===== src/rtl/boot_loader_mux.sv =====
// boot_loader_mux
// Serial boot loader sitting in front of the unified memory data port.
// Bytes arriving on rx_valid/rx_byte are packed little-endian into DATA_W-bit
// words and written from BASE_ADDR upwards while the core is held in reset.
// An idle gap of TIMEOUT cycles ends the load (a partial word is flushed with
// zero upper lanes); the port is then handed to the core through registered
// core_rst/load_done. skip boots without loading, reload returns to loading.
//
// Ports:
//   clk, rst                 clock, asynchronous active-high reset
//   rx_valid, rx_byte        received byte strobe and data
//   skip, reload             boot-without-load / return-to-load pulses
//   core_addr/wdata/we       core data-port request (only used in DONE)
//   mem_addr/wdata/we        memory data port
//   core_rst, load_done      registered handover to the core
//   word_count               words written during this load
//   overflow                 sticky: bytes arrived with capacity exhausted
module boot_loader_mux #(
    parameter int                DATA_W    = 32,
    parameter int                ADDR_W    = 32,
    parameter logic [ADDR_W-1:0] BASE_ADDR = 32'h0000_0000,
    parameter int                MAX_WORDS = 16384,
    parameter int                TIMEOUT   = 1024
) (
    input  logic                             clk,
    input  logic                             rst,
    input  logic                             rx_valid,
    input  logic [7:0]                       rx_byte,
    input  logic                             skip,
    input  logic                             reload,
    input  logic [ADDR_W-1:0]                core_addr,
    input  logic [DATA_W-1:0]                core_wdata,
    input  logic                             core_we,
    output logic [ADDR_W-1:0]                mem_addr,
    output logic [DATA_W-1:0]                mem_wdata,
    output logic                             mem_we,
    output logic                             core_rst,
    output logic                             load_done,
    output logic [$clog2(MAX_WORDS+1)-1:0]   word_count,
    output logic                             overflow
);

    localparam int BPW = DATA_W / 8;
    localparam int IW  = (BPW > 1) ? $clog2(BPW) : 1;
    localparam int CW  = $clog2(MAX_WORDS + 1);
    localparam int TW  = $clog2(TIMEOUT + 1);

    typedef enum logic [1:0] {
        ST_WAIT  = 2'd0,
        ST_LOAD  = 2'd1,
        ST_FLUSH = 2'd2,
        ST_DONE  = 2'd3
    } state_t;

    state_t              state_r;
    state_t              state_nxt_s;
    logic [IW-1:0]       idx_r;
    logic [TW-1:0]       idle_r;
    logic [DATA_W-1:0]   word_r;
    logic [ADDR_W-1:0]   addr_ptr_r;
    logic [CW-1:0]       word_count_r;
    logic                overflow_r;
    logic                mem_we_r;
    logic [ADDR_W-1:0]   mem_addr_r;
    logic [DATA_W-1:0]   mem_wdata_r;
    logic                core_rst_r;
    logic                load_done_r;

    logic                full_s;
    logic                last_lane_s;
    logic                byte_in_s;
    logic                accept_s;
    logic                drop_s;
    logic                timeout_s;
    logic                flush_s;
    logic                enter_done_s;
    logic                do_reload_s;
    logic [DATA_W-1:0]   asm_s;

    // Control decode: which byte/timeout/reload events act this cycle.
    always_comb begin
        full_s      = (word_count_r == CW'(MAX_WORDS));
        last_lane_s = (idx_r == IW'(BPW - 1));
        // In WAIT a simultaneous skip wins and the byte is dropped.
        byte_in_s   = rx_valid && ((state_r == ST_LOAD) ||
                                   ((state_r == ST_WAIT) && !skip));
        accept_s    = byte_in_s && !full_s;
        drop_s      = byte_in_s && full_s;
        // Fires on the edge where the idle count would reach TIMEOUT; a byte
        // in the same cycle takes priority.
        timeout_s   = (state_r == ST_LOAD) && !rx_valid &&
                      (idle_r == TW'(TIMEOUT - 1));
        flush_s     = timeout_s && (idx_r != {IW{1'b0}});
        do_reload_s = (state_r == ST_DONE) && reload;
        enter_done_s = (state_nxt_s == ST_DONE) && (state_r != ST_DONE);
    end

    // Byte lane insertion: current word with rx_byte placed at lane idx.
    always_comb begin
        asm_s = word_r;
        for (int l = 0; l < BPW; l++) begin
            if (idx_r == IW'(l)) begin
                asm_s[l*8 +: 8] = rx_byte;
            end else begin
                asm_s[l*8 +: 8] = word_r[l*8 +: 8];
            end
        end
    end

    // State register.
    always_ff @(posedge clk or posedge rst) begin
        if (rst) begin
            state_r <= ST_WAIT;
        end else begin
            state_r <= state_nxt_s;
        end
    end

    // Next-state logic.
    always_comb begin
        state_nxt_s = state_r;
        case (state_r)
            ST_WAIT: begin
                if (skip) begin
                    state_nxt_s = ST_DONE;
                end else if (rx_valid) begin
                    state_nxt_s = ST_LOAD;
                end else begin
                    state_nxt_s = ST_WAIT;
                end
            end
            ST_LOAD: begin
                if (timeout_s) begin
                    state_nxt_s = flush_s ? ST_FLUSH : ST_DONE;
                end else begin
                    state_nxt_s = ST_LOAD;
                end
            end
            ST_FLUSH: state_nxt_s = ST_DONE;
            ST_DONE: begin
                if (reload) begin
                    state_nxt_s = ST_WAIT;
                end else begin
                    state_nxt_s = ST_DONE;
                end
            end
            default: state_nxt_s = ST_WAIT;
        endcase
    end

    // Loader datapath: word assembly, write issue, counters and handover flags.
    always_ff @(posedge clk or posedge rst) begin
        if (rst) begin
            idx_r        <= {IW{1'b0}};
            idle_r       <= {TW{1'b0}};
            word_r       <= {DATA_W{1'b0}};
            addr_ptr_r   <= BASE_ADDR;
            word_count_r <= {CW{1'b0}};
            overflow_r   <= 1'b0;
            mem_we_r     <= 1'b0;
            mem_addr_r   <= BASE_ADDR;
            mem_wdata_r  <= {DATA_W{1'b0}};
            core_rst_r   <= 1'b1;
            load_done_r  <= 1'b0;
        end else begin
            mem_we_r <= 1'b0;

            if ((state_r == ST_LOAD) && !rx_valid) begin
                idle_r <= idle_r + TW'(1);
            end else begin
                idle_r <= {TW{1'b0}};
            end

            if (accept_s) begin
                if (last_lane_s) begin
                    // Word complete: write lands in the following cycle.
                    mem_we_r     <= 1'b1;
                    mem_addr_r   <= addr_ptr_r;
                    mem_wdata_r  <= asm_s;
                    addr_ptr_r   <= addr_ptr_r + ADDR_W'(BPW);
                    word_count_r <= word_count_r + CW'(1);
                    idx_r        <= {IW{1'b0}};
                    word_r       <= {DATA_W{1'b0}};
                end else begin
                    word_r <= asm_s;
                    idx_r  <= idx_r + IW'(1);
                end
            end else if (drop_s) begin
                overflow_r <= 1'b1;
            end else if (flush_s) begin
                // Write registered here so it is driven during FLUSH.
                if (full_s) begin
                    overflow_r <= 1'b1;
                end else begin
                    mem_we_r     <= 1'b1;
                    mem_addr_r   <= addr_ptr_r;
                    mem_wdata_r  <= word_r;
                    addr_ptr_r   <= addr_ptr_r + ADDR_W'(BPW);
                    word_count_r <= word_count_r + CW'(1);
                end
                idx_r  <= {IW{1'b0}};
                word_r <= {DATA_W{1'b0}};
            end else if (do_reload_s) begin
                idx_r        <= {IW{1'b0}};
                word_r       <= {DATA_W{1'b0}};
                addr_ptr_r   <= BASE_ADDR;
                word_count_r <= {CW{1'b0}};
                overflow_r   <= 1'b0;
            end else begin
                idx_r <= idx_r;
            end

            if (enter_done_s) begin
                core_rst_r  <= 1'b0;
                load_done_r <= 1'b1;
            end else if (do_reload_s) begin
                core_rst_r  <= 1'b1;
                load_done_r <= 1'b0;
            end else begin
                core_rst_r  <= core_rst_r;
                load_done_r <= load_done_r;
            end
        end
    end

    // Memory port mux: core owns the port only in DONE.
    always_comb begin
        if (state_r == ST_DONE) begin
            mem_addr  = core_addr;
            mem_wdata = core_wdata;
            mem_we    = core_we;
        end else begin
            mem_addr  = mem_addr_r;
            mem_wdata = mem_wdata_r;
            mem_we    = mem_we_r;
        end
    end

    assign core_rst   = core_rst_r;
    assign load_done  = load_done_r;
    assign word_count = word_count_r;
    assign overflow   = overflow_r;

endmodule


===== config.mk =====
export PLATFORM = ihp-sg13g2
export DESIGN_NAME = boot_loader_mux
export DESIGN_NICKNAME = d
export VERILOG_FILES = /design/src/rtl/boot_loader_mux.sv
export SDC_FILE = /design/constraint.sdc
export NUM_CORES = 1
export LEC_CHECK = 0
export BUFFER_PORTS_ARGS = -buffer_cell sg13g2_buf_1
export CORE_AREA = 18 18 157 263
export DETAILED_ROUTE_END_ITERATION = 6
export DIE_AREA = 0 0 175 281
export PLACE_DENSITY = 0.65
export REMOVE_ABC_BUFFERS = 1
export SLEW_MARGIN = 25
export SYNTH_ARGS = -nofsm -noshare
export SYNTH_HDL_FRONTEND = slang
export SYNTH_SLANG_ARGS = --single-unit
export TNS_END_PERCENT = 30

===== constraint.sdc =====
create_clock -name clk -period 6.5 [get_ports clk]
set_input_delay 0.65 -clock clk [delete_from_list [all_inputs] [get_ports clk]]
set_output_delay 0.65 -clock clk [all_outputs]
set_load 0.01 [all_outputs]

Word-level counts from Yosys, hierarchy flattened --
Cells that the tools add are included.
Word-level totals: flip-flop bits (word level) 162
Operators by class: multiplexer cells 57, bitwise operators 1, reduce and logical (&&, ||, !) cells 24, add/subtract/negate cells 4, equality and inequality tests 15
Operator list (number):
- two-way mux 32 bit | 22
- two-way mux 15 bit | 6
- adder 32 x 3 -> 32 bit (second input constant) | 1
- two-way mux 8 bit | 4
- two-way mux 2 bit | 8
- adder 15 x 1 -> 15 bit (second input constant) | 1
- equality test 15 bit (second input constant) | 1
- two-way mux 1 bit | 15
- adder 11 x 1 -> 11 bit (second input constant) | 1
- equality test 11 x 10 -> 1 bit (second input constant) | 1
- two-way mux 11 bit | 1
- equality test 2 bit (second input constant) | 5
- logical AND 1 bit | 9
- one-hot mux 2 bit (4 select lines) | 1
- AND reduction 4 bit | 2
- inequality test 2 bit (second input constant) | 3
- inequality test 3 bit (second input constant) | 2
- nonzero test 2 bit | 3
- nonzero test 3 bit | 2
- equality test 2 x 1 -> 1 bit (second input constant) | 2
- zero test 2 bit | 2
- zero test 1 bit | 3
- AND reduction 3 bit | 1
- adder 2 x 1 -> 2 bit (second input constant) | 1
- 4 further kinds | 4

Logic depth before layout (Yosys ltp) --
Gate-level depths: netlist of the first run.
word-level depth 10, depth in mapped cells 13

Least setup slack after synthesis of the first run --
No wires, ideal clock.
path kind in2reg, start input rx_valid, end register mem_addr_r[2], setup time 118 ps, data arrival time 1802 ps, path slack 4580 ps, stages 11, cell sequence or2_1 nor4_2 a21o_2 buf_8 nand3_1 buf_4 or2_1 buf_4 buf_16 buf_16 mux2_1
On the way: word-level cells in the longest chain between the ends 6, elaborated cells between the ends (all ways) 13
Ends and longest elaborated chain:
- from (decl) | line 27 | input logic rx_valid,
- zero test 1 bit | line 91 | timeout_s = (state_r == ST_LOAD) && !rx_valid &&
- logical AND 1 bit (2 in a row) | line 91
- logical AND 1 bit | line 93 | flush_s = timeout_s && (idx_r != {IW{1'b0}});
- nonzero test 2 bit (no source line)
- AND reduction 4 bit (no source line)
- to (signal assigned) | line 178 | mem_addr_r <= addr_ptr_r;
- to (signal assigned) | line 196 | mem_addr_r <= addr_ptr_r;
- to (decl) | line 64 | logic [ADDR_W-1:0] mem_addr_r;
Parallel ways exist; a longest one is shown, timed or not. A chain may end at the register's enable or synchronous reset.

Worst setup path after layout of the first run --
start register state_r[1], end output mem_wdata[10]
On the way: word-level cells in the longest chain between the ends 2
Ends and longest elaborated chain:
- from (decl) | line 55 | state_t state_r;
- from (signal assigned) | line 115 | state_r <= state_nxt_s;
- equality test 2 bit | line 228 | if (state_r == ST_DONE) begin
- two-way mux 32 bit | line 228
- to (decl) | line 35 | output logic [DATA_W-1:0] mem_wdata,
No other way between the ends.

==> results.tsv, run 1 <==
stage	metric	value	unit
pwr	swShare	19.6	%
final_layout	finalNonFillerCells	969	
route	via_per_inst	6.10	
synthesis	yosys-top-cells-count	mux2_1 (166), dfrbpq_1 (158), and2_1 (44)	
sta	drv_fanout	1	
synthesis	synth_most_common_cell	mux2_1	
synthesis	synthCells	763	
floorplan	die-area	49200	µm²
final_layout	final_core_util	52.1	%
sta	final_hold_viol_count	0	
placement	port_buffers	160	
sta	finalSetupViolCount	0	
placement	dp.cells	918	
global_route	grt_max_degree	17	
synthesis	synth_top_cell_area_share	50.9	%
setup_path	critPathKind	flip-flop to output port	
global_route	gr-total-overflow	0	
clocking	cts_buffer_depth	3	
route	post_drt_wl_per_cell	29.3	µm
run_status	status	finished, violations left	
synthesis	synth_seq_area_share	50.9	%
floorplan	core-area	33600	µm²
route	routed_wl	28.4	mm
final_layout	num_antenna_cells	0	
sta	relSlewSlack	79.9	%
global_route	grt_pass1_vias	6134	
pwr	p_int	2.57	mW
synthesis	synth-seq-cells	158	
clocking	cts_resized	0	
sta	finClkSkew	0.00689	ns
sta	period_needed	2.68	ns
floorplan	ios	161	
setup_path	worstPathRequired	5.85	ns
setup_path	cp.arrival	2.03	ns
pwr	clock_power_share	33.2	%
clocking	cts_setup_buffers	0	
pwr	p_per_area	183	nW/µm²
placement	placed_cell_area	16000	µm²
synthesis	synth_mux_area_share	19.8	%
floorplan	taps	0	
synthesis	synth_area_leaders	dfrbpq_1 (51%), mux2_1 (20%), and2_1 (2.6%), a21o_1 (2.4%), o21ai_1 (2.3%)	
sta	worstMarginPinSlew	0.505	ns
synthesis	syn_area_per_cell	19.9	µm²
route	ant_nets	0	
synthesis	synth_warnings	1	
sta	finalCritPeriodShare	41.2	%
placement	hpwl	22.1	mm
min_path	hold_path.class	flip-flop to flip-flop	
pwr	power_leakage	1120	nW
global_route	grt_usage	7.87	%
clocking	insertion_delay	0.37	ns
synthesis	syn-cell-area	15200	µm²
final_layout	nNetsFinal	1047	
global_route	grt_pass1_wl	44.3	mm
clocking	clock_sinks	158	
floorplan	fp.dieW	175	µm
final_layout	drive_gt1_share	5.78	%
synthesis	synth_top_cell_by_area	dfrbpq_1	
run_status	failed_checks	fanout limit	
setup_path	timing.critical_path.to_type	output port	
clocking	h-tree-depth	5	
route	drt-pass1-iter-count	4	
synthesis	yosysUniqueCellTypes	35	
synthesis	synth_compound_area_share	6.80	%
pwr	p_sw	626	µW
clocking	cts_buffers	49	
placement	gp_congestion	0.518	
synthesis	yosys.area_share.simple	14.4	%
floorplan	rows	64	
pwr	pwr-share-comb	14.1	%
route	drt_iter0_drc	243	
clocking	cts_hold_buffers	0	
clocking	path_clk_slew	0.03	ns
setup_path	setup.worst_path.start_class	flip-flop	
synthesis	synth_comb_area_leader	multiplexers	
floorplan	initial_core_util	45.3	%
route	drc_errors	0	
final_layout	fin_area	17500	µm²
sta	slew_viol_final	0	
route	vias	5913	
pwr	sequentialPowerShare	52.7	%
floorplan	fp.dieH	281	µm
flow_run	cap_violations	0	
setup_path	cp_max_fo	8	
final_layout	syn_to_final_growth	14.9	%
pwr	ir_worst_vdd	0.00172	V
sta	finalSetupTns	0	ns
synthesis	ys.flop_type	dfrbpq_1	
clocking	clock-root-buffer	buf_8	
synthesis	synth-xor-area-share	1.43	%
global_route	grt_antenna_before_repair	0	
pwr	fin_total_pwr	3.19	mW
sta	max_freq	374	MHz
sta	rsz0062_at_grt	false	
clocking	cts_tree	built	
## placed cells by master (no fill, tap or decap), drive strengths merged
cell      n
nand3    20
xnor2     8
dfrbpq  158
nand3b   11
or2       7
a22oi     1
and2     44
and4      9
or3      11
and3      3
a21oi    31
nand4    17
nor2b    10
nand2    31
a221oi    1
nor4      7
inv      21
nand2b    5
xor2      7
mux2    166
buf     278
nor3     18
o21ai    38
nor2     35
or4       2
a21o     30
## path summary, 6_finish.rpt
check / startpoint / endpoint / slack (ns) / cells past startpoint
max in group asynchronous: rst / word_count[4] / 4.77 / 7
setup reg to reg: word_count[0] / mem_wdata_r[19] / 4.29 / 9
setup / recovery: state_r[1] / mem_wdata[10] / 3.82 / 6
hold reg to reg: word_r[30] / word_r[30] / 0.27 / 1
hold / removal: word_r[30] / word_r[30] / 0.27 / 1
min in group asynchronous: rst / mem_wdata_r[26] / 0.63 / 2
## cell families (layout without fill, tap and decap cells)
family	after synthesis	count (layout)
buffers and inverters	93	299
xor gates and xnor gates	15	15
AOI/OAI and AO/OA	101	101
and+or+nand+nor	230	230
DFF	158	158
muxes	166	166
## cell type report
cell class / count / area (µm²)
clock inverters: 2 / 10.9
multi-input cells: 512 / 6460
fillers: 1822 / 16100
repair buffers: 229 / 1660
inverters: 19 / 103
flip-flops and latches: 158 / 7740
clock buffers: 49 / 1500
## sequential cells by signal, indices dropped and copies added, names as in the netlist
register	count
mem_addr_r	30
core_rst	1
mem_wdata_r	32
load_done	1
mem_we_r	1
overflow	1
addr_ptr_r	30
word_count	15
state_r	2
idle_r	11
idx_r	2
word_r	32
## per-stage QoR
stage          setup WS (ns)  hold slack, ns
2_1_floorplan           2.95           0.254
3_3_place_gp            4.04           0.263
3_5_place_dp            4.00           0.265
4_1_cts                 3.73           0.273
5_1_grt                 3.60           0.283
6_report                3.82           0.269
## per-layer routing
metal | routed length (µm) | global-route usage, % | up-vias
Metal5 | 0 | 0 | -
Metal4 | 556 | 0 | 0
Metal3 | 11000 | 10.6 | 70
Metal2 | 16900 | 22.2 | 2643
Metal1 | - | - | 3200
## worst max-delay path, cell delays in order (launching register included)
cell and delay, ns:
dfrbpq_1 0.24, nand2_1 0.38, buf_1 0.32, buf_1 0.24, buf_1 0.21, mux2_1 0.17, buf_1 0.10
## power by group through the flow
stage | Clock, mW | Combinational, mW | Sequential, mW
floorplan | 0 | 0.327 | 1.67
global placement | 0 | 0.447 | 1.70
detailed placement | 0 | 0.453 | 1.70
CTS | 1.07 | 0.456 | 1.69
global route | 1.11 | 0.496 | 1.71
finish | 1.06 | 0.449 | 1.68
Note: power is estimated with default switching activity, not from simulation.
==> run 2, diff against run 1 <==
clock period = 2.65 ns   (was 6.5 ns; I/O delays follow)
==> run 2 against run 1 <==
- the flow still finishes with violations (fanout limit)
- die area is the same
- total power up 150%
- sequential cell count unchanged
- largest cell class unchanged
==> results.tsv, run 2 (same netlist as run 1, synthesis figures left out) <==
stage	metric	value	unit
run_status	status	finished, violations left	
run_status	failed_checks	fanout limit	
setup_path	timing.critical_path.buf_inv	2	
clocking	cts_resized	0	
floorplan	initial_core_util	45.3	%
setup_path	cp-startpoint	word_count[4]	
setup_path	cp.arrival	2.27	ns
sta	finalSetupTns	0	ns
final_layout	reg.largest.list	mem_wdata_r (32), word_r (32)	
sta	rsz0062_at_grt	false	
setup_path	r2r-start	word_count[4]	
sta	final_hold_viol_count	0	
route	drt_iter0_drc	276	
global_route	gr-total-overflow	0	
final_layout	syn_to_final_growth	15.3	%
global_route	grt_usage	7.98	%
final_layout	final_cell_mix	buf_1 (234), mux2_1 (166), dfrbpq_1 (158)	
final_layout	area.sequential	7740	µm²
final_layout	fin_area	17500	µm²
floorplan	rows	64	
setup_path	setup.worst_path.start_class	flip-flop	
min_path	hold_path_depth	3	
setup_path	crit_path_cell_trace	nor3_1, nand4_1, o21ai_1, and2_1, or2_1, buf_2, buf_1, mux2_1	
route	via_per_inst	6.19	
pwr	p_per_area	447	nW/µm²
route	drc_errors	0	
setup_path	cp_max_fo	8	
setup_path	slowest_delay	0.32	ns
setup_path	slowest_stage	o21ai_1	
global_route	grt_pass1_wl	44.7	mm
pwr	ir_worst_vdd	0.00515	V
sta	drv_fanout	1	
sta	finalCritPeriodShare	76.2	%
clocking	h-tree-depth	5	
floorplan	fp.dieH	281	µm
route	wl_metal2	17.2	mm
clocking	cts_setup_buffers	0	
route	post_drt_wl_per_cell	29.7	µm
final_layout	final_common_cell	buf_1	
clocking	cts_buffer_depth	3	
sta	max_freq	495	MHz
final_layout	num_antenna_cells	0	
setup_path	critPathKind	flip-flop to flip-flop	
min_path	hp-start	skip	
route	drt-pass1-iter-count	4	
route	wl_metal4	695	µm
placement	place_ws	0.577	ns
setup_path	worstPathRequired	2.90	ns
floorplan	ios	161	
setup_path	r2r_cells	8	
global_route	grt_antenna_before_repair	0	
floorplan	die-area	49200	µm²
route	metal3_length	11.1	mm
route	vias	6037	
clocking	cts_buffers	49	
global_route	grt_pass1_vias	6160	
placement	hpwl	22.5	mm
setup_path	r2r-end	mem_wdata_r[20]	
route	ant_nets	0	
placement	port_buffers	160	
setup_path	timing.critical_path.to_type	flip-flop	
clocking	clock_sinks	158	
clocking	path_clk_slew	0.03	ns
global_route	grt_max_degree	17	
pwr	power_leakage	1110	nW
sta	finClkSkew	0.00787	ns
final_layout	multi_input_area	6460	µm²
final_layout	drive_gt1_share	5.94	%
sta	relSlewSlack	78.7	%
floorplan	taps	0	
clocking	cts_tree	built	
final_layout	nNetsFinal	1054	
min_path	hold_path.class	primary input to flip-flop	
sta	setup_ws	0.631	ns
sta	timing.hold.ws	0.200	ns
placement	placed_cell_area	16000	µm²
clocking	insertion_delay	0.37	ns
clocking	cts_hold_buffers	0	
sta	period_needed	2.02	ns
clocking	clock-root-buffer	buf_8	
placement	gp_congestion	0.514	
setup_path	rrSetupSlack	0.63	ns
final_layout	fillers	1867	
floorplan	core-area	33600	µm²
sta	slew_viol_final	0	
sta	worstMarginPinSlew	0.535	ns
flow_run	cap_violations	0	
sta	finalSetupViolCount	0	
floorplan	fp.dieW	175	µm
setup_path	crit_family	simple AND/OR/NAND/NOR gates	
min_path	min_to	state_r[0]	
route	routed_wl	29.0	mm
[run 2: cell count changes in the layout (fill, tap and decap cells not counted)]
cell,before,now
buf_2,0,2
buf_1,229,234
[run 2: layer usage]
metal   GRT usage [%]  up-vias  part of all wire (%)
Metal4              0        0                   2.4
Metal2           22.8     2725                    59
Metal1              -     3223                     -
Metal3           10.5       89                    38
Metal5              0        -                     0
[run 2: layout make-up]
| cell class | count | area share, % |
|---|---|---|
| Timing Repair Buffer | 236 | 9.79 |
| Clock inverter | 2 | 0.0621 |
| Sequential cell | 158 | 44.1 |
| Multi-Input combinational cell | 512 | 36.8 |
| Clock buffer | 49 | 8.58 |
| Inverter | 19 | 0.590 |
[run 2: worst max path at each step]
| stage | slack (ns) | cells past startpoint | to |
|---|---|---|---|
| after floorplan | -0.51 | 1 | addr_ptr_r[10] |
| after global placement | 0.61 | 9 | mem_wdata_r[2] |
| after detailed placement | 0.58 | 9 | mem_wdata_r[2] |
| after CTS | 0.62 | 8 | mem_wdata_r[20] |
| after global routing | 0.39 | 8 | mem_wdata_r[19] |
| final | 0.63 | 8 | mem_wdata_r[20] |
[run 2: stage by stage]
stage	util, %	power [mW]	instances
global route	52.2	8.14	976
CTS	52.2	7.89	976
detailed placement	47.7	5.28	925
global placement	47.7	5.26	925
finish	52.2	7.84	976
floorplan	-	4.89	689
[run 2: report_power, final]
group	internal, mW	switching, mW
clock	1.79	0.808
combinational	0.621	0.498
sequential	3.89	0.226
total	6.30	1.53
[run 2: tightest hold or removal path, stage by stage]
cell,delay (ns)
buf_1,0.10
nor3_1,0.08
nor2_1,0.05
==> run 3, diff against run 2 <==
PLACE_DENSITY = 0.68   (was 0.65)
clock period = 1.7 ns   (was 2.65 ns; I/O delays follow)
==> run 3 against run 2 <==
- the flow still finishes with violations (fanout limit)
- cell count increased by 6.5%
- total power increased by 58%
- via count grew 5.7%
- register-to-register slack worse by 0.55 ns
- combinational power up 71%
- worst setup slack worse by 0.55 ns
- critical path type unchanged
==> results.tsv, run 3 (same netlist as run 1, synthesis figures left out) <==
stage	metric	value	unit
run_status	status	finished, violations left	
run_status	failed_checks	fanout limit	
setup_path	crit_path_cell_trace	buf_8, or2_1, nor4_2, a21o_2, buf_1, nand4_1, buf_4, buf_1, or3_1, a21oi_1	
sta	relSlewSlack	85.5	%
flow_run	cap_violations	0	
floorplan	initial_core_util	45.3	%
sta	finClkSkew	0.00817	ns
final_layout	reg.largest.list	mem_wdata_r (32), word_r (32)	
pwr	pwr-share-comb	15.5	%
setup_path	slowest_stage	nor4_2	
clocking	insertion_delay	0.37	ns
pwr	p_sw	2.42	mW
setup_path	timing.critical_path.to_type	flip-flop	
floorplan	fp.dieW	175	µm
final_layout	final_cell_mix	buf_1 (267), mux2_1 (166), dfrbpq_1 (158)	
route	drt-pass1-iter-count	5	
min_path	hold_path.class	primary input to flip-flop	
floorplan	die-area	49200	µm²
pwr	p_int	9.92	mW
global_route	grt_pass1_vias	6340	
pwr	swShare	19.6	%
global_route	grt_max_degree	17	
final_layout	final_core_util	54.5	%
pwr	p_per_area	675	nW/µm²
route	post_drt_wl_per_cell	28.3	µm
clocking	cts_buffer_depth	3	
setup_path	cp_max_fo	8	
setup_path	crit_family	simple AND/OR/NAND/NOR gates	
route	vias	6383	
placement	port_buffers	160	
clocking	h-tree-depth	5	
sta	max_freq	617	MHz
global_route	gr-total-overflow	0	
sta	timing.hold.ws	0.0613	ns
route	routed_wl	29.4	mm
floorplan	taps	0	
sta	slew_viol_final	0	
global_route	grt_usage	7.95	%
setup_path	critPathKind	flip-flop to flip-flop	
sta	final_hold_viol_count	0	
setup_path	timing.critical_path.buf_inv	4	
clocking	clock_sinks	158	
sta	finalSetupViolCount	0	
final_layout	syn_to_final_growth	20.2	%
sta	period_needed	1.62	ns
global_route	grt_antenna_before_repair	0	
sta	worstMarginPinSlew	0.364	ns
sta	setup_ws	0.0780	ns
pwr	fin_total_pwr	12.3	mW
placement	hpwl	22.8	mm
route	drt_iter0_drc	324	
final_layout	num_antenna_cells	0	
placement	dp.cells	979	
floorplan	fp.dieH	281	µm
floorplan	rows	64	
floorplan	core-area	33600	µm²
setup_path	cp.arrival	1.86	ns
global_route	grt_pass1_wl	44.9	mm
route	via_per_inst	6.14	
placement	gp_congestion	0.512	
final_layout	finalNonFillerCells	1039	
setup_path	setup.worst_path.start_class	flip-flop	
final_layout	nNetsFinal	1117	
setup_path	slowest_delay	0.20	ns
pwr	ir_worst_vdd	0.0200	V
setup_path	worstPathRequired	1.94	ns
clocking	cts_buffers	49	
pwr	sequentialPowerShare	51.8	%
final_layout	final_common_cell	buf_1	
clocking	path_clk_slew	0.03	ns
pwr	power_leakage	1080	nW
final_layout	drive_gt1_share	9.34	%
floorplan	ios	161	
route	drc_errors	0	
setup_path	cp_common_cell	buf_1	
sta	finalCritPeriodShare	95.4	%
clocking	cts_tree	built	
sta	rsz0062_at_grt	true	
sta	drv_fanout	1	
pwr	clock_power_share	32.8	%
clocking	cts_hold_buffers	0	
clocking	clock-root-buffer	buf_8	
placement	place_ws	-0.0376	ns
route	ant_nets	0	
==> run 3: cell types whose count changed in the layout (fill, tap and decap cells not counted), moves of 2 or more <==
cell,previous run,this run
buf_1,234,267
nor4_2,2,4
buf_4,0,10
buf_2,2,13
nor4_1,5,3
nor3_1,18,13
buf_8,33,42
nor3_2,0,5
==> run 3: tightest hold or removal path, stage by stage <==
cell and delay, ns:
buf_1 0.08, nor3_1 0.06, nor2_1 0.05
==> run 3: routing by layer <==
layer   routed length [µm]  up-vias  GRT usage [%]
Metal5                   0        -              0
Metal4                 860        0         0.0542
Metal2               17600     2912           22.8
Metal3               11000      126           10.4
Metal1                   -     3345              -
==> run 3: final timing paths <==
path	startpoint	endpoint	slack [ns]	depth (start not counted)
worst max-delay path	state_r[1]	addr_ptr_r[28]	0.08	10
max in group asynchronous	rst	mem_wdata_r[17]	0.96	4
worst min-delay path	skip	state_r[0]	0.06	3
worst max register to register	state_r[1]	addr_ptr_r[28]	0.08	10
worst min register to register	word_r[26]	word_r[26]	0.27	1
min in group asynchronous	rst	mem_addr_r[3]	0.33	3
==> run 3: cell type report <==
type	count	area [µm²]
multi-input cells	512	6520
fillers	1806	15300
inverters	19	103
clock inverters	2	10.9
clock buffers	49	1500
repair buffers	299	2410
flip-flops and latches	158	7740
==> run 3: power groups by stage <==
stage          combinational, mW  sequential (mW)  clock (mW)
4_1_cts                     1.90             6.40        4.08
5_1_grt                     2.08             6.46        4.27
3_3_place_gp                1.85             6.43           0
2_1_floorplan               1.25             6.37           0
6_report                    1.91             6.39        4.05
3_5_place_dp                1.90             6.43           0
==> run 3: timing repair <==
item,CTS,global route
resized for setup,1,24
setup endpoints to repair,16,101
setup buffers,0,9
pin swaps,2,10
==> run 3: metrics by stage <==
stage,setup TNS [ns],cell area (µm²)
floorplan,-299.95,14300
global placement,-0.00610,16600
detailed placement,-0.396,16600
CTS,0,18100
global route,-0.104,18300
finish,0,18300
